This design was run with modified .lib files in place of the original ASAP7 PDK's. Gate delays, capacitances and power were changed (see the excerpt below), so these are not the results of the original ASAP7. The PDK's .lef, .gds and wire RC files are unchanged.

### src/rtl/debounce_pkg.sv
// Shared FSM encodings for the pushbutton debouncer.
package debounce_pkg;

  typedef enum logic [1:0] {
    S_LOW       = 2'b00,
    S_WAIT_HIGH = 2'b01,
    S_HIGH      = 2'b10,
    S_WAIT_LOW  = 2'b11
  } state_t;

  function automatic int cnt_width(input int n);
    return $clog2(n + 1);
  endfunction

endpackage

### src/rtl/sample_tick_gen.sv
// Free-running prescaler: one-cycle tick every SAMPLE_DIV clocks.
module sample_tick_gen #(
  parameter int SAMPLE_DIV = 100000
) (
  input  logic clk,
  input  logic rst,
  output logic tick
);

  localparam int W = $clog2(SAMPLE_DIV);
  localparam logic [W-1:0] LAST = W'(SAMPLE_DIV - 1);

  logic [W-1:0] cnt;

  always_ff @(posedge clk or negedge rst) begin
    if (!rst) begin
      cnt <= '0;
    end else if (cnt == LAST) begin
      cnt <= '0;
    end else begin
      cnt <= cnt + W'(1);
    end
  end

  assign tick = (cnt == LAST);

endmodule

### src/rtl/debounce_pulse.sv
// Pushbutton debouncer with press pulse and optional release pulse.
// Release pulse enabled by defining DEBOUNCE_RELEASE_PULSE_EN.
module debounce_pulse
  import debounce_pkg::*;
#(
  parameter int SAMPLE_DIV = 100000,
  parameter int STABLE_CNT = 4
) (
  input  logic clk,
  input  logic rst,
  input  logic btn_in,
  output logic level,
  output logic en_out,
  output logic rel_out,
  output logic busy
);

  localparam int CW = cnt_width(STABLE_CNT);
  localparam logic [CW-1:0] CNT_MAX = CW'(STABLE_CNT);
  localparam logic [CW-1:0] CNT_ONE = CW'(1);

  logic sync_q1;
  logic sync;
  logic tick;

  state_t state;
  state_t nstate;
  logic [CW-1:0] stable_cnt;
  logic [CW-1:0] ncnt;
  logic [CW-1:0] cnt_inc;
  logic en_q;

  always_ff @(posedge clk or negedge rst) begin
    if (!rst) begin
      sync_q1 <= 1'b0;
      sync    <= 1'b0;
    end else begin
      sync_q1 <= btn_in;
      sync    <= sync_q1;
    end
  end

  sample_tick_gen #(
    .SAMPLE_DIV(SAMPLE_DIV)
  ) u_tick (
    .clk (clk),
    .rst (rst),
    .tick(tick)
  );

  assign cnt_inc = (stable_cnt == CNT_MAX) ? stable_cnt
                                           : stable_cnt + CNT_ONE;

  always_comb begin
    nstate = state;
    ncnt   = stable_cnt;
    if (tick) begin
      unique case (state)
        S_LOW: begin
          if (sync) begin
            ncnt   = CNT_ONE;
            nstate = (CNT_ONE == CNT_MAX) ? S_HIGH : S_WAIT_HIGH;
          end
        end
        S_WAIT_HIGH: begin
          if (sync) begin
            ncnt = cnt_inc;
            if (cnt_inc == CNT_MAX) nstate = S_HIGH;
          end else begin
            ncnt   = '0;
            nstate = S_LOW;
          end
        end
        S_HIGH: begin
          if (!sync) begin
            ncnt   = CNT_ONE;
            nstate = (CNT_ONE == CNT_MAX) ? S_LOW : S_WAIT_LOW;
          end
        end
        S_WAIT_LOW: begin
          if (!sync) begin
            ncnt = cnt_inc;
            if (cnt_inc == CNT_MAX) nstate = S_LOW;
          end else begin
            ncnt   = '0;
            nstate = S_HIGH;
          end
        end
        default: begin
          ncnt   = '0;
          nstate = S_LOW;
        end
      endcase
    end
  end

  // Pulses fire only on entry from the low/high side, never on bounce-back.
  always_ff @(posedge clk or negedge rst) begin
    if (!rst) begin
      state      <= S_LOW;
      stable_cnt <= '0;
      en_q       <= 1'b0;
    end else begin
      state      <= nstate;
      stable_cnt <= ncnt;
      en_q       <= !state[1] && (nstate == S_HIGH);
    end
  end

`ifdef DEBOUNCE_RELEASE_PULSE_EN
  logic rel_q;

  always_ff @(posedge clk or negedge rst) begin
    if (!rst) begin
      rel_q <= 1'b0;
    end else begin
      rel_q <= state[1] && (nstate == S_LOW);
    end
  end

  assign rel_out = rel_q;
`else
  assign rel_out = 1'b0;
`endif

  assign level  = state[1];
  assign busy   = state[0];
  assign en_out = en_q;

endmodule

### config.mk
export PLATFORM = asap7
export DESIGN_NAME = debounce_pulse
export DESIGN_NICKNAME = d
export VERILOG_FILES = /design/src/rtl/debounce_pkg.sv /design/src/rtl/sample_tick_gen.sv /design/src/rtl/debounce_pulse.sv
export SDC_FILE = /design/constraint.sdc
export NUM_CORES = 1
export LEC_CHECK = 0
export ABC_AREA = 1
export BC_NLDM_LIB_FILES = /design/modified/asap7sc7p5t_AO_RVT_FF_nldm_211120.lib /design/modified/asap7sc7p5t_INVBUF_RVT_FF_nldm_220122.lib /design/modified/asap7sc7p5t_OA_RVT_FF_nldm_211120.lib /design/modified/asap7sc7p5t_SIMPLE_RVT_FF_nldm_211120.lib /design/modified/asap7sc7p5t_SEQ_RVT_FF_nldm_220123.lib
export BUFFER_PORTS_ARGS = -buffer_cell BUFx2_ASAP7_75t_R
export CORE_UTILIZATION = 40
export CORNER = BC
export DETAILED_ROUTE_END_ITERATION = 8
export GPL_TIMING_DRIVEN = 1
export HOLD_SLACK_MARGIN = 8.0
export REMOVE_ABC_BUFFERS = 1
export SETUP_SLACK_MARGIN = 10.0
export SLEW_MARGIN = 20
export SYNTH_ARGS = -nofsm -noshare
export SYNTH_HDL_FRONTEND = slang
export SYNTH_SLANG_ARGS = --single-unit
export TNS_END_PERCENT = 20
### constraint.sdc
# times in ps, capacitances in fF
create_clock -name clk -period 160 [get_ports clk]
set_clock_uncertainty 5 [all_clocks]
set_input_delay 32 -clock clk [delete_from_list [all_inputs] [get_ports clk]]
set_output_delay 32 -clock clk [all_outputs]
set_load 0.5 [all_outputs]
### asap7_excerpts/config.mk
# Excerpt of asap7/config.mk
# A value set with ?= is a default, which the design's own settings replace.
export DONT_USE_CELLS          = *x1p*_ASAP7* *xp*_ASAP7*
export DONT_USE_CELLS          += SDF* ICG*
export IO_PLACER_H             ?= M4
export IO_PLACER_V             ?= M5
export PLACE_DENSITY ?= 0.60
export MIN_ROUTING_LAYER       ?= M2
export MIN_CLK_ROUTING_LAYER   ?= M4
export MAX_ROUTING_LAYER       ?= M7
### asap7_excerpts/tech.lef
# Excerpt of asap7/lef/asap7_tech_1x_201209.lef
LAYER M1
  TYPE ROUTING ;
  DIRECTION VERTICAL ;
  PITCH 0.036 ;
  WIDTH 0.018 ;
END M1
LAYER M2
  TYPE ROUTING ;
  DIRECTION HORIZONTAL ;
  WIDTH 0.018 ;
  PITCH 0.045 0.036 ;
END M2
LAYER M3
  TYPE ROUTING ;
  DIRECTION VERTICAL ;
  PITCH 0.036 ;
  WIDTH 0.018 ;
END M3
LAYER M4
  TYPE ROUTING ;
  DIRECTION HORIZONTAL ;
  PITCH 0.048 ;
  WIDTH 0.024 ;
END M4
LAYER M5
  TYPE ROUTING ;
  DIRECTION VERTICAL ;
  PITCH 0.048 ;
  WIDTH 0.024 ;
END M5
LAYER M6
  TYPE ROUTING ;
  DIRECTION HORIZONTAL ;
  PITCH 0.064 ;
  WIDTH 0.032 ;
END M6
LAYER M7
  TYPE ROUTING ;
  DIRECTION VERTICAL ;
  PITCH 0.064 ;
  WIDTH 0.032 ;
  TYPE ROUTING ;
  DIRECTION VERTICAL ;
END M7
# Excerpt of asap7/lef/asap7sc7p5t_28_R_1x_220121a.lef
SITE asap7sc7p5t
  CLASS CORE ;
  SIZE 0.054 BY 0.270 ;
END asap7sc7p5t
### asap7_excerpts/setRC.tcl
# Excerpt of asap7/setRC.tcl
# Resistance in kohm and capacitance in fF, per um of wire. Final timing uses extracted values instead.
set_layer_rc -layer M2 -resistance 4.62311E-02 -capacitance 1.84542E-01
set_layer_rc -layer M3 -resistance 3.63251E-02 -capacitance 1.53955E-01
set_layer_rc -layer M4 -resistance 2.03083E-02 -capacitance 1.89434E-01
set_layer_rc -layer M5 -resistance 1.93005E-02 -capacitance 1.71593E-01
set_layer_rc -layer M6 -resistance 1.18619E-02 -capacitance 1.76146E-01
set_layer_rc -layer M7 -resistance 1.25311E-02 -capacitance 1.47030E-01
set_wire_rc -signal -resistance 3.23151E-02 -capacitance 1.73323E-01
set_wire_rc -clock -resistance 5.13971E-02 -capacitance 1.44549E-01
### asap7_excerpts/modified/cells.lib
/* modified .lib (not the original values) */
/* Excerpt of the modified library that the flow read. Cells: for some kinds of gate, the type with
   the most total area after synthesis (run 1). It also covers part of the worst setup path after
   layout (run 1). Some of that path's arcs have their delay table, with only the index points near
   the path's slews and loads. Further tables are examples, with their first few index points only.
   Units and nominal conditions, the same in each file, are given once. Everything else is left out.
   */
/* /design/modified/asap7sc7p5t_AO_RVT_FF_nldm_211120.lib (modified) */
library (asap7sc7p5t_AO_RVT_FF_nldm_211120) {
  delay_model : table_lookup;
  capacitive_load_unit (1,ff);
  leakage_power_unit : "1pW";
  time_unit : "1ps";
  voltage_unit : "1V";
  nom_voltage : 0.77;
  lu_table_template (delay_template_7x7_x1) {
    variable_1 : input_net_transition;
    variable_2 : total_output_net_capacitance;
  }
  cell (AO21x1_ASAP7_75t_R) {
    area : 0.08748;
    leakage_power () {
      value : 63.1516;
    }
    pin (Y) {
      direction : output;
      function : "(A1 * A2) + (B)";
      timing () {
        related_pin : "A1";
        timing_sense : positive_unate;
        timing_type : combinational;
        cell_rise (delay_template_7x7_x1) {
          index_1 ("5, 10, 20");
          index_2 ("0.72, 1.44, 2.88");
          values ( \
            "14.1513, 16.7619, 21.438", \
            "15.159, 17.7738, 22.4436", \
            "16.8273, 19.49, 24.2095" \
          );
        }
      }
    }
    pin (A1) {
      direction : input;
      capacitance : 0.620008;
    }
    pin (A2) {
      direction : input;
      capacitance : 0.634173;
    }
    pin (B) {
      direction : input;
      capacitance : 0.634463;
    }
  }
}
/* /design/modified/asap7sc7p5t_INVBUF_RVT_FF_nldm_220122.lib (modified) */
library (asap7sc7p5t_INVBUF_RVT_FF_nldm_211120) {
  lu_table_template (delay_template_7x7_x1) {
    variable_1 : input_net_transition;
    variable_2 : total_output_net_capacitance;
  }
  cell (BUFx3_ASAP7_75t_R) {
    area : 0.08748;
    pin (Y) {
      direction : output;
      function : "A";
      timing () {
        related_pin : "A";
        timing_sense : positive_unate;
        timing_type : combinational;
        cell_rise (delay_template_7x7_x1) {
          index_1 ("5, 10, 20");
          index_2 ("1.44, 2.88, 5.76");
          values ( \
            "11.0191, 12.6072, 15.3601", \
            "12.4714, 14.0387, 16.7812", \
            "15.0342, 16.6202, 19.3747" \
          );
        }
      }
    }
    pin (A) {
      direction : input;
      capacitance : 0.78367;
    }
  }
  cell (BUFx6f_ASAP7_75t_R) {
    area : 0.1458;
    leakage_power () {
      value : 164.386;
    }
    pin (Y) {
      direction : output;
      function : "A";
    }
    pin (A) {
      direction : input;
      capacitance : 1.50647;
    }
  }
  cell (INVx1_ASAP7_75t_R) {
    area : 0.04374;
    leakage_power () {
      value : 18.9174;
    }
    pin (Y) {
      direction : output;
      function : "!A";
    }
    pin (A) {
      direction : input;
      capacitance : 0.74525;
    }
  }
  cell (INVx2_ASAP7_75t_R) {
    area : 0.05832;
    pin (Y) {
      direction : output;
      function : "!A";
      timing () {
        related_pin : "A";
        timing_sense : negative_unate;
        timing_type : combinational;
        cell_rise (delay_template_7x7_x1) {
          index_1 ("20, 40");
          index_2 ("2.88, 5.76, 11.52");
          values ( \
            "9.12295, 12.8295, 19.0098", \
            "12.1104, 17.1397, 24.5782" \
          );
        }
      }
    }
    pin (A) {
      direction : input;
      capacitance : 1.43929;
    }
  }
}
/* /design/modified/asap7sc7p5t_OA_RVT_FF_nldm_211120.lib (modified) */
library (asap7sc7p5t_OA_RVT_FF_nldm_211120) {
  lu_table_template (delay_template_7x7_x1) {
    variable_1 : input_net_transition;
    variable_2 : total_output_net_capacitance;
  }
  power_lut_template (power_template_7x7_x1) {
    variable_1 : input_transition_time;
    variable_2 : total_output_net_capacitance;
  }
  cell (OAI21x1_ASAP7_75t_R) {
    area : 0.11664;
    leakage_power () {
      value : 91.5746;
    }
    pin (Y) {
      direction : output;
      function : "(!A1 * !A2) + (!B)";
      timing () {
        related_pin : "A1";
        timing_sense : negative_unate;
        timing_type : combinational;
        cell_rise (delay_template_7x7_x1) {
          index_1 ("5, 10");
          index_2 ("0.72, 1.44, 2.88");
          values ( \
            "7.01417, 8.77684, 12.1872", \
            "8.39916, 10.1342, 13.555" \
          );
        }
      }
      internal_power () {
        related_pin : "B";
        when : "(!A1 * A2)";
        rise_power (power_template_7x7_x1) {
          index_1 ("5, 10");
          index_2 ("0.72, 1.44");
          values ( \
            "0.591797, 0.60324", \
            "0.578087, 0.584992" \
          );
        }
      }
    }
    pin (A1) {
      direction : input;
      capacitance : 1.30117;
    }
    pin (A2) {
      direction : input;
      capacitance : 1.13287;
    }
    pin (B) {
      direction : input;
      capacitance : 1.44783;
    }
  }
}
/* /design/modified/asap7sc7p5t_SIMPLE_RVT_FF_nldm_211120.lib (modified) */
library (asap7sc7p5t_SIMPLE_RVT_FF_nldm_250407) {
  lu_table_template (delay_template_7x7) {
    variable_1 : input_net_transition;
    variable_2 : total_output_net_capacitance;
  }
  power_lut_template (power_template_7x7) {
    variable_1 : input_transition_time;
    variable_2 : total_output_net_capacitance;
  }
  cell (AND2x2_ASAP7_75t_R) {
    area : 0.08748;
    cell_leakage_power : 54.8337;
    leakage_power () {
      value : 54.8337;
    }
    pin (Y) {
      direction : output;
      function : "(A * B)";
      timing () {
        related_pin : "A";
        timing_sense : positive_unate;
        timing_type : combinational;
        cell_rise (delay_template_7x7) {
          index_1 ("5, 10");
          index_2 ("1.44, 2.88");
          values ( \
            "11.5812, 13.5643", \
            "12.3543, 14.3354" \
          );
        }
      }
    }
    pin (A) {
      direction : input;
      capacitance : 0.63339;
    }
    pin (B) {
      direction : input;
      capacitance : 0.646252;
    }
  }
  cell (NAND2x1_ASAP7_75t_R) {
    area : 0.08748;
    cell_leakage_power : 62.0694;
    leakage_power () {
      value : 62.0694;
    }
    pin (Y) {
      direction : output;
      function : "(!A) + (!B)";
      timing () {
        related_pin : "B";
        timing_sense : negative_unate;
        timing_type : combinational;
        cell_rise (delay_template_7x7) {
          index_1 ("10, 20, 40");
          index_2 ("0.72, 1.44, 2.88");
          values ( \
            "6.47721, 8.2306, 11.5289", \
            "8.33835, 10.6572, 14.3298", \
            "11.0637, 14.1017, 18.9231" \
          );
        }
      }
      internal_power () {
        related_pin : "B";
        rise_power (power_template_7x7) {
          index_1 ("5, 10, 20");
          index_2 ("0.72, 1.44");
          values ( \
            "0.411797, 0.450228", \
            "0.375583, 0.408926", \
            "0.362781, 0.382727" \
          );
        }
      }
    }
    pin (A) {
      direction : input;
      capacitance : 1.28399;
    }
    pin (B) {
      direction : input;
      capacitance : 1.28585;
    }
  }
  cell (NAND3x1_ASAP7_75t_R) {
    area : 0.16038;
    pin (Y) {
      direction : output;
      function : "(!A) + (!B) + (!C)";
      timing () {
        related_pin : "A";
        timing_sense : negative_unate;
        timing_type : combinational;
        cell_fall (delay_template_7x7) {
          index_1 ("5, 10");
          index_2 ("1.44, 2.88");
          values ( \
            "5.70112, 8.11581", \
            "6.85683, 9.28762" \
          );
        }
      }
    }
    pin (A) {
      direction : input;
      capacitance : 1.69061;
    }
    pin (B) {
      direction : input;
      capacitance : 1.64453;
    }
    pin (C) {
      direction : input;
      capacitance : 1.58676;
    }
  }
  cell (NOR2x1_ASAP7_75t_R) {
    area : 0.08748;
    cell_leakage_power : 29.8174;
    leakage_power () {
      value : 29.8174;
    }
    pin (Y) {
      direction : output;
      function : "(!A * !B)";
      timing () {
        related_pin : "A";
        timing_sense : negative_unate;
        timing_type : combinational;
        cell_rise (delay_template_7x7) {
          index_1 ("5, 10, 20");
          index_2 ("1.44, 2.88");
          values ( \
            "10.3552, 14.766", \
            "11.8821, 16.315", \
            "14.204, 19.1297" \
          );
        }
      }
    }
    pin (A) {
      direction : input;
      capacitance : 1.12212;
    }
    pin (B) {
      direction : input;
      capacitance : 1.13732;
    }
  }
  cell (OR4x1_ASAP7_75t_R) {
    area : 0.10206;
    cell_leakage_power : 39.6083;
    leakage_power () {
      value : 39.6083;
    }
    pin (Y) {
      direction : output;
      function : "(A) + (B) + (C) + (D)";
      timing () {
        related_pin : "A";
        timing_sense : positive_unate;
        timing_type : combinational;
        cell_fall (delay_template_7x7) {
          index_1 ("5, 10, 20");
          index_2 ("0.72, 1.44");
          values ( \
            "17.5768, 19.9055", \
            "18.4268, 20.7586", \
            "20.6176, 22.9381" \
          );
        }
      }
    }
    pin (A) {
      direction : input;
      capacitance : 0.735762;
    }
    pin (B) {
      direction : input;
      capacitance : 0.687282;
    }
    pin (C) {
      direction : input;
      capacitance : 0.685814;
    }
    pin (D) {
      direction : input;
      capacitance : 0.706096;
    }
  }
  cell (TIEHIx1_ASAP7_75t_R) {
    area : 0.04374;
    cell_leakage_power : 0.683228;
    leakage_power () {
      value : 0.683228;
    }
    pin (H) {
      direction : output;
      function : "1";
    }
  }
  cell (XOR2x2_ASAP7_75t_R) {
    area : 0.16038;
    cell_leakage_power : 145.102;
    leakage_power () {
      value : 145.102;
    }
    pin (Y) {
      direction : output;
      function : "(A * !B) + (!A * B)";
      timing () {
        related_pin : "A";
        timing_sense : non_unate;
        timing_type : combinational;
        cell_rise (delay_template_7x7) {
          index_1 ("5, 10");
          index_2 ("1.44, 2.88");
          values ( \
            "18.542, 20.6172", \
            "19.7198, 21.7983" \
          );
        }
      }
    }
    pin (A) {
      direction : input;
      capacitance : 1.06553;
    }
    pin (B) {
      direction : input;
      capacitance : 1.15746;
    }
  }
}
/* /design/modified/asap7sc7p5t_SEQ_RVT_FF_nldm_220123.lib (modified) */
library (asap7sc7p5t_SEQ_RVT_FF_nldm_220123) {
  lu_table_template (delay_template_7x7) {
    variable_1 : input_net_transition;
    variable_2 : total_output_net_capacitance;
  }
  power_lut_template (passive_power_template_7x1) {
    variable_1 : input_transition_time;
  }
  cell (DFFASRHQNx1_ASAP7_75t_R) {
    area : 0.37908;
    leakage_power () {
      value : 162.07;
    }
    pin (QN) {
      direction : output;
      function : "IQN";
      timing () {
        related_pin : "CLK";
        timing_sense : non_unate;
        timing_type : rising_edge;
        cell_fall (delay_template_7x7) {
          index_1 ("20, 40, 80");
          index_2 ("1.44, 2.88, 5.76");
          values ( \
            "42.0875, 48.0332, 57.0862", \
            "45.9855, 51.9225, 60.9829", \
            "51.1632, 57.1036, 66.1598" \
          );
        }
      }
    }
    pin (CLK) {
      direction : input;
      capacitance : 0.623908;
      internal_power () {
        when : "(!D * !RESETN * !SETN * !QN)";
        rise_power (passive_power_template_7x1) {
          index_1 ("5, 10, 20");
          values ( \
            "0.44823, 0.441744, 0.435462" \
          );
        }
      }
    }
    pin (D) {
      direction : input;
      capacitance : 0.773052;
    }
    pin (RESETN) {
      direction : input;
      capacitance : 0.995607;
    }
    pin (SETN) {
      direction : input;
      capacitance : 1.44393;
    }
    ff (IQN,IQNN) {
      clear : "!SETN";
      clocked_on : "CLK";
      next_state : "!D";
      preset : "!RESETN";
    }
  }
}
(results with the modified .lib)
Cells and area after synthesis (run 1), for the excerpt's cell types
instances and area
  library cell                   number  area of all instances (sq um)
  DFFASRHQNx1                    25      9.477
  OAI21x1                        14      1.633
  NAND2x1                        18      1.575
  XOR2x2                         9       1.443
  AND2x2                         14      1.225
  INVx1                          24      1.050
  NOR2x1                         11      0.962
  NAND3x1                        3       0.481
  OR4x1                          4       0.408
  BUFx6f                         2       0.292
  AO21x1                         3       0.262
  INVx2                          3       0.175
  BUFx3                          1       0.087
  TIEHIx1                        1       0.044
  types not in the excerpt (16)  36      4.214
  total                          168     23.328

Slew, load and delay along the final worst setup path (run 1)
With extracted wires. A load is pins plus wire; the timer also models wire resistance, so a delay can differ from the table's value at that load.

start of the path
  path kind = reg-to-reg
  launch clock arrival = 38.3 ps

arcs
  library cell  pins       transitions   input wire delay (ps)  slew at the input (ps)  output load (fF)  arc delay (ps)
  DFFASRHQNx1   CLK -> QN  rise -> fall  0.0                    37.1                    5.02              57.7
  INVx2         A -> Y     fall -> rise  0.8                    37.1                    2.92              11.7
  NAND2x1       B -> Y     rise -> fall  0.2                    14.3                    1.19              6.7
  NOR2x1        A -> Y     fall -> rise  0.1                    8.4                     1.82              12.5
  BUFx3         A -> Y     rise -> rise  0.1                    17.3                    1.83              14.7
  NAND3x1       A -> Y     rise -> fall  0.2                    7.0                     1.68              6.5
  OR4x1         A -> Y     fall -> fall  0.1                    11.4                    1.35              20.7
  NAND2x1       B -> Y     fall -> rise  0.1                    11.0                    0.89              7.1

at the end point
  data arrival time = 177.7 ps
  required time = 180.7 ps
  setup slack = 3.0 ps

(results with the modified .lib)
==> reports/qor.csv, run 1 <==
metric,value,unit
cts_tree,built,
root_buffer,BUFx2,
fmax,6370,MHz
ys_ff_latch,25,
synth.distinct_cells,30,
crit_fanout,5,
final_cell_mix,"DFFASRHQNx1, TIEHIx1, INVx1",
grt_start_max_net_pins,26,
grt_pass1_wl,642,µm
worst_slack,2.98,ps
ant_nets,0,
netlist_instances,168,
worst_path_max_delay_cell,DFFASRHQNx1,
chipHeight,9.64,µm
wl_m4,19,µm
wl_m2,144,µm
worstSetupPathType,reg2reg,
tns,0,ps
rsz0062_at_grt,yes,
fin_cells,275,
crit_buf_inv,2,
globalplace.congestion,0.539,
slew-limit-headroom,69.9,%
dpl.cell_count,254,
htree_levels,1,
crit_path_cell_trace,"INVx2, NAND2x1, NOR2x1, BUFx3, NAND3x1, OR4x1, NAND2x1",
period_share,98.1,%
num_io_pins,7,
finalCriticalPeriod,157,ps
pre_cts_ws,4.69,ps
min_path_type,in2async,
core,55.1,µm²
startpoint_type,flop,
cp.arrival,178,ps
clock_latency,39,ps
synth-seq-area-share,40.6,%
start_util,42.3,%
crit_top_cell,NAND2x1,
drv_slew,0,
clkSinkCount,25,
wl_m3,220,µm
drc_errors,0,
num_rows,27,
gr-total-overflow,0,
avgSynthCellArea,0.139,µm²
clk_path_buf_depth,2,
die_width,9.64,µm
leakagePower,12.6,nW
worst_pin_slew,96.3,ps
power,0.452,mW
powerDensity,15500,mW/mm²
vias,1512,
syn2layout_area_growth,25.1,%
die_area,92.9,µm²
drt-pass1-iter-count,2,
ir_worst_vdd,7.52,mV
setup_violations,0,
netlist_area,23.3,µm²
grtUsageTotal,5.53,%
dp_hpwl,292,µm
numCtsBuffers,3,
wl_per_cell,1.41,µm
hold_viol,0,
required,181,ps
cp_slowest_stage_delay,58,ps
post_drt_via_cell_ratio,5.50,
drt_iter0_drc,19,
clkTransAtPathRegs,37,ps
wirelength,389,µm
antenna_cells,0,
numPortBuffers,5,
status,completed,
ys_warn_count,1,
finalNetCount,225,
worst_setup_path_end_kind,flop,
drive_gt1_share,36.7,%
max-cap-violations,0,
grt_pass1_vias,1442,
path_delay_family,flip-flops,
## state kept, by name, indices dropped and copies added, names as in the netlist
name        flops
stable_cnt      3
en_out          1
u_tick.cnt     17
state           2
sync_q1         1
sync            1
## stage by stage
step,hold slack [ps],cell area (µm²),util (%)
6_report,8.55,29.2,53.0
5_1_grt,9.65,29.2,53.0
3_5_place_dp,23.9,26.5,48.0
2_1_floorplan,11.1,23.9,-
3_3_place_gp,24.1,26.5,48.0
4_1_cts,10.0,27.9,50.6
## report_power, final
part | internal (mW) | switching, mW | total (mW)
Clock | 0.149 | 0.0910 | 0.240
Sequential | 0.189 | 0.000825 | 0.190
Combinational | 0.00603 | 0.0156 | 0.0217
Total | 0.345 | 0.107 | 0.452
## cells by family (layout without fill, tap and decap cells)
| logic type | after synthesis | count (layout) | synth area share (%) |
|---|---|---|---|
| other | 2 | 26 | 0.375 |
| buffers and inverters | 32 | 61 | 7.56 |
| XOR/XNOR | 11 | 11 | 7.63 |
| AO/OA/AOI/OAI | 18 | 18 | 8.56 |
| flip-flops | 25 | 25 | 40.6 |
| AND/OR/NAND/NOR | 80 | 80 | 35.3 |
## synth_stat cells (all sizes together)
library cell / count / area [µm²]
NAND3: 4 / 0.773
AND4: 3 / 0.306
AND2: 15 / 1.37
OR4: 5 / 0.525
XNOR2: 1 / 0.160
BUF: 4 / 0.452
TIEHI: 1 / 0.0437
TIELO: 1 / 0.0437
OAI21: 14 / 1.63
AO21: 3 / 0.262
NOR2: 15 / 1.55
DFFASRHQN: 25 / 9.48
XOR2: 10 / 1.62
AND3: 18 / 1.87
INV: 28 / 1.31
NAND2: 18 / 1.57
OR2: 2 / 0.262
OA21: 1 / 0.102
## metal layers
metal / GRT usage (%) / vias up / share of wire, %
M5: 1.23 / 0 / 1.3
M7: 0 / - / 0
M6: 0 / 0 / 0
M3: 12.7 / 43 / 57
M1: - / 601 / -
M4: 1.22 / 7 / 4.9
M2: 11.3 / 861 / 37
## path summary, 6_finish.rpt
check	slack, ps	cells after the start	startpoint	endpoint
min in group clk	19	4	btn_in	sync_q1
hold / removal	9	2	rst	u_tick.cnt[15]
setup reg to reg	3	7	u_tick.cnt[7]	state[1]
setup / recovery	3	7	u_tick.cnt[7]	state[1]
max in group asynchronous	116	2	rst	sync_q1
hold reg to reg	25	1	sync_q1	sync
## area by class of cell
type                            instances  area, µm²
Multi-Input combinational cell        109       12.3
Fill cell                             285       25.9
Clock buffer                            4      0.656
Inverter                               28       1.33
Timing Repair Buffer                   29       2.67
Tap cell                               54       1.57
Sequential cell                        25       9.48
Tie cell                               26       1.14
## timing repair
action | in CTS | in global routing
gates resized for setup | 0 | 8
pin swaps | 3 | 20
gates cloned | 0 | 0
hold buffers | 4 | 0
endpoints found under the hold margin | 26 | 0
setup buffers | 4 | 9
setup endpoints to repair | 18 | 19
Power figures use the tool's default switching activity.
==> run 2: changes to the inputs <==
CORE_UTILIZATION = 30   (was 40)
CTS_CLUSTER_DIAMETER = 10   (was unset)
(results with the modified .lib)
==> run 2 against run 1 <==
Flip-flop and latch count stayed put. Combinational power about the same. Utilization down 15 points. Final cell count grew 2.5%. Non-clock buffer count decreased by 3. First-iteration DRC count fell by 16%. Design area shrank 2.3%. Global-route usage is 1.5 points lower. Hold slack improved by 1.0 ps. Count of clock-buffer cells in the layout shrank 1. Die area is 26% higher. Critical path depth down 1. Critical path type unchanged. Largest cell class unchanged. Highest routed layer unchanged.
==> reports/qor.csv, run 2 (synthesized netlist as in run 1, its figures left out) <==
metric,value,unit
status,completed,
grt_pass1_vias,1399,
pre_cts_ws,2.80,ps
globalplace.congestion,0.529,
cp_slowest_stage_delay,53,ps
worst_pin_slew,96.7,ps
startpoint_type,flop,
clock_latency,38,ps
slew-limit-headroom,69.8,%
period_share,98.0,%
hold_viol,0,
dp_hpwl,270,µm
powerDensity,11900,mW/mm²
syn2layout_area_growth,22.2,%
largest_register_ffs,17,
drc_errors,0,
cp.arrival,179,ps
wl_per_cell,1.26,µm
grt_pass1_wl,609,µm
min_path_type,in2async,
use_m4,1.32,%
m3_usage,8.37,%
clk_path_buf_depth,2,
fin_cells,282,
num_io_pins,7,
drive_gt1_share,34.9,%
worst_slack,3.16,ps
wirelength,354,µm
setup_violations,0,
drt-pass1-iter-count,4,
leakagePower,12.0,nW
vias,1453,
core,75.6,µm²
internal_power,0.235,mW
dpl.cell_count,265,
p_comb_share,6.3,%
path_delay_family,simple AND/OR/NAND/NOR gates,
finalNetCount,222,
switching_share,30.7,%
finalCriticalPeriod,157,ps
placed_cell_area,26.9,µm²
clkTransAtPathRegs,36,ps
grtUsageTotal,4.07,%
required,182,ps
fmax,6380,MHz
num_rows,32,
top_register,u_tick.cnt,
grt_start_max_net_pins,26,
start_util,30.9,%
seqPwrFrac,56.2,%
ir_worst_vdd,3.10,mV
chipHeight,10.8,µm
tns,0,ps
numPortBuffers,5,
worst_setup_path_end_kind,flop,
worstSetupPathType,reg2reg,
numCtsBuffers,3,
final_util,37.7,%
clkSinkCount,25,
worst_path_max_delay_cell,DFFASRHQNx1,
rsz0062_at_grt,yes,
drt_iter0_drc,16,
die_width,10.8,µm
die_area,117,µm²
gr-total-overflow,0,
final_area,28.5,µm²
antenna_cells,0,
crit_path_cell_trace,"NOR2x2, AND2x4, AND3x2, AND3x1, OAI21x1, INVx2",
ant_nets,0,
drv_slew,0,
power_switching,0.104,mW
final_cell_mix,"DFFASRHQNx1, TIEHIx1, INVx1",
crit_buf_inv,1,
cts_tree,built,
reg.largest.list,"u_tick.cnt (17), stable_cnt (3), state (2)",
htree_levels,1,
root_buffer,BUFx2,
crit_fanout,8,
post_drt_via_cell_ratio,5.15,
max-cap-violations,0,
clockPowerShare,37.5,%
busiest_layer,M2,
use_m2,9.40,%
==> run 2: layer usage <==
metal,vias to the layer above,wire (µm)
M2,818,153
M5,0,4
M3,34,182
M6,0,0
M1,596,-
M4,5,15
M7,-,0
==> run 2: area by class of cell <==
| type | instances | area [µm²] |
|---|---|---|
| clock buffer | 3 | 0.219 |
| tie | 26 | 1.14 |
| fill | 381 | 47.1 |
| timing repair buffer | 26 | 2.35 |
| clock inverter | 1 | 0.0729 |
| tap | 64 | 1.87 |
| sequential | 25 | 9.48 |
| inverter | 28 | 1.33 |
| multi-input combinational | 109 | 12.1 |
==> run 2: worst paths after layout <==
check / startpoint / end / slack (ps) / cells after the start
max: u_tick.cnt[1] / u_tick.cnt[10] / 3 / 6
min: rst / u_tick.cnt[1] / 10 / 2
max reg2reg: u_tick.cnt[1] / u_tick.cnt[10] / 3 / 6
min reg2reg: sync_q1 / sync / 25 / 1
max in group asynchronous: rst / u_tick.cnt[12] / 117 / 2
min in group clk: btn_in / sync_q1 / 19 / 4
==> run 2: metrics by stage <==
stage,hold WS (ps),power [mW]
after floorplan,11.1,0.206
after detailed placement,24.1,0.215
after CTS,10.8,0.343
final,9.57,0.338
after global routing,10.4,0.352
after global placement,23.8,0.215
==> run 2: what timing repair did <==
action,CTS,global route
gates resized for setup,0,5
hold buffers,4,0
setup endpoints to repair,18,18
pin swaps,0,29
hold endpoints to repair,26,0
setup buffers,5,4
==> run 2: power by group through the flow <==
| stage | Combinational [mW] | Sequential (mW) | Clock [mW] |
|---|---|---|---|
| 2_1_floorplan | 0.0103 | 0.196 | 0 |
| 3_3_place_gp | 0.0183 | 0.196 | 0 |
| 3_5_place_dp | 0.0183 | 0.196 | 0 |
| 4_1_cts | 0.0211 | 0.190 | 0.132 |
| 5_1_grt | 0.0228 | 0.190 | 0.139 |
| 6_report | 0.0214 | 0.190 | 0.127 |
==> run 3: changes to the inputs <==
CORE_ASPECT_RATIO = 1.2   (was unset)
clock period = 150 ps   (was 160 ps; I/O delays follow)
(results with the modified .lib)
==> run 3 against run 2 <==
The flow now finishes with violations (setup timing). Fmax down 1.2%. Design area up 2.6%. Register-to-register slack worse by 12 ps. Hold slack worse by 0.99 ps. Flip-flop and latch count unchanged. Via count up 1.1%. Sequential power up 6%. First-iteration DRC count up 63%. Non-clock buffer count up 7. Largest power group unchanged.
==> reports/qor.csv, run 3 (synthesized netlist as in run 1, its figures left out) <==
metric,value,unit
wl_m3,194,µm
powerDensity,12400,mW/mm²
final-seq-area,9.48,µm²
post_drt_via_cell_ratio,4.98,
placed_cell_area,28.2,µm²
grt_pass1_vias,1480,
rsz0062_at_grt,yes,
worstSetupPathType,reg2reg,
min_path_type,in2async,
wl_per_cell,1.23,µm
power,0.364,mW
final_cell_mix,"DFFASRHQNx1, TIEHIx1, BUFx3",
wl_m2,141,µm
vias,1469,
start_util,30.9,%
reg.largest.list,"u_tick.cnt (17), stable_cnt (3), state (2)",
drt_iter0_drc,26,
period_share,106,%
antenna_cells,0,
largest_register_ffs,17,
ff2ff_setup_slack,-9,ps
max-cap-violations,0,
ir_worst_vdd,4.67,mV
cp.arrival,179,ps
violations,setup timing,
grt_start_max_net_pins,26,
dpl.cell_count,283,
crit_top_cell,NAND2x1,
core,75.5,µm²
clock_latency,38,ps
r2r_start,u_tick.cnt[5],
clkTransAtPathRegs,34,ps
required,170,ps
clkSinkCount,25,
nFillCells,409,
top_register,u_tick.cnt,
num_rows,35,
fmax,6300,MHz
numCtsBuffers,3,
wirelength,364,µm
root_buffer,BUFx2,
crit_fanout,4,
r2r_cells,7,
die_width,10.0,µm
fin_cells,295,
startpoint_type,flop,
cp_slowest_stage_delay,54,ps
worst_slack,-8.80,ps
rr_endpoint,state[1],
drc_errors,0,
drt-pass1-iter-count,2,
gr-total-overflow,0,
finalCriticalPeriod,159,ps
finalNetCount,229,
chipHeight,11.7,µm
cts_tree,built,
worst_path_max_delay_cell,DFFASRHQNx1,
status,"finished, violations left",
slew-limit-headroom,70.4,%
numPortBuffers,5,
die_area,117,µm²
drv_slew,0,
ant_nets,0,
drive_gt1_share,36.9,%
multiInputGateArea,12.1,µm²
final_area,29.2,µm²
setup_violations,10,
globalplace.congestion,0.508,
dp_hpwl,291,µm
clk_path_buf_depth,2,
num_io_pins,7,
leakagePower,12.4,nW
wl_m4,22,µm
hold_viol,0,
syn2layout_area_growth,25.3,%
grt_pass1_wl,646,µm
grtUsageTotal,4.22,%
worst_setup_path_end_kind,flop,
worst_pin_slew,94.6,ps
htree_levels,1,
crit_path_cell_trace,"BUFx3, NAND2x1, NOR2x1, AND3x1, NAND2x1, OAI21x1, NAND2x1",
-- run 3: cell types whose count changed in the layout (fill, tap and decap cells not counted), sizes merged --
cell / before / now
INV: 29 / 28
BUF: 29 / 37
-- run 3: worst max-delay path: cells and delay by family (launching register included) --
| family | cells | cell delay (ps) |
|---|---|---|
| AND/OR/NAND/NOR | 5 | 58 |
| AO/OA/AOI/OAI | 1 | 9 |
| buffers and inverters | 1 | 18 |
| flip-flops | 1 | 54 |
-- run 3: stage by stage --
stage | setup slack, ps | util (%) | TNS, ps | hold slack (ps)
global route | -11.8 | 38.7 | -126 | 10.7
global placement | -2.86 | 37.3 | -13.2 | 23.9
CTS | -7.88 | 38.5 | -43.9 | 10.5
finish | -8.80 | 38.7 | -64.0 | 8.58
floorplan | -3.15 | - | -14.5 | 9.11
detailed placement | -6.94 | 37.3 | -19.5 | 24.4
-- run 3: power breakdown --
part,total (mW),switching (mW),internal [mW]
Clock,0.137,0.0884,0.0490
Sequential,0.202,0.000584,0.202
Combinational,0.0240,0.0167,0.00730
Total,0.364,0.106,0.258
-- run 3: layout make-up --
type	count	share of cell area, %
Inverter	28	4.54
Timing Repair Buffer	33	9.93
Tie cell	26	3.89
Sequential cell	25	32.4
Multi-Input combinational cell	109	41.2
Tap cell	70	6.98
Clock buffer	4	0.998
-- run 3: worst max-delay path by stage --
| stage | from | endpoint | cells past startpoint |
|---|---|---|---|
| final | u_tick.cnt[5] | state[1] | 7 |
| after global routing | u_tick.cnt[5] | state[1] | 7 |
| after CTS | u_tick.cnt[5] | u_tick.cnt[15] | 6 |
| after detailed placement | u_tick.cnt[5] | u_tick.cnt[15] | 6 |
| after global placement | u_tick.cnt[7] | state[1] | 7 |
| after floorplan | u_tick.cnt[8] | u_tick.cnt[12] | 3 |
-- run 3: layer usage --
metal	global-route usage, %	part of all wire (%)
M7	0	0
M6	0	0
M5	0.788	1.4
M4	1.06	6.0
M3	9.26	53
M2	9.25	39
-- run 3: repair_timing --
item,in CTS,in global routing
pin swaps,14,8
setup buffers,2,2
hold buffers,4,0
hold endpoints to repair,26,0
gates resized for setup,3,1
endpoints found under the setup margin,20,20
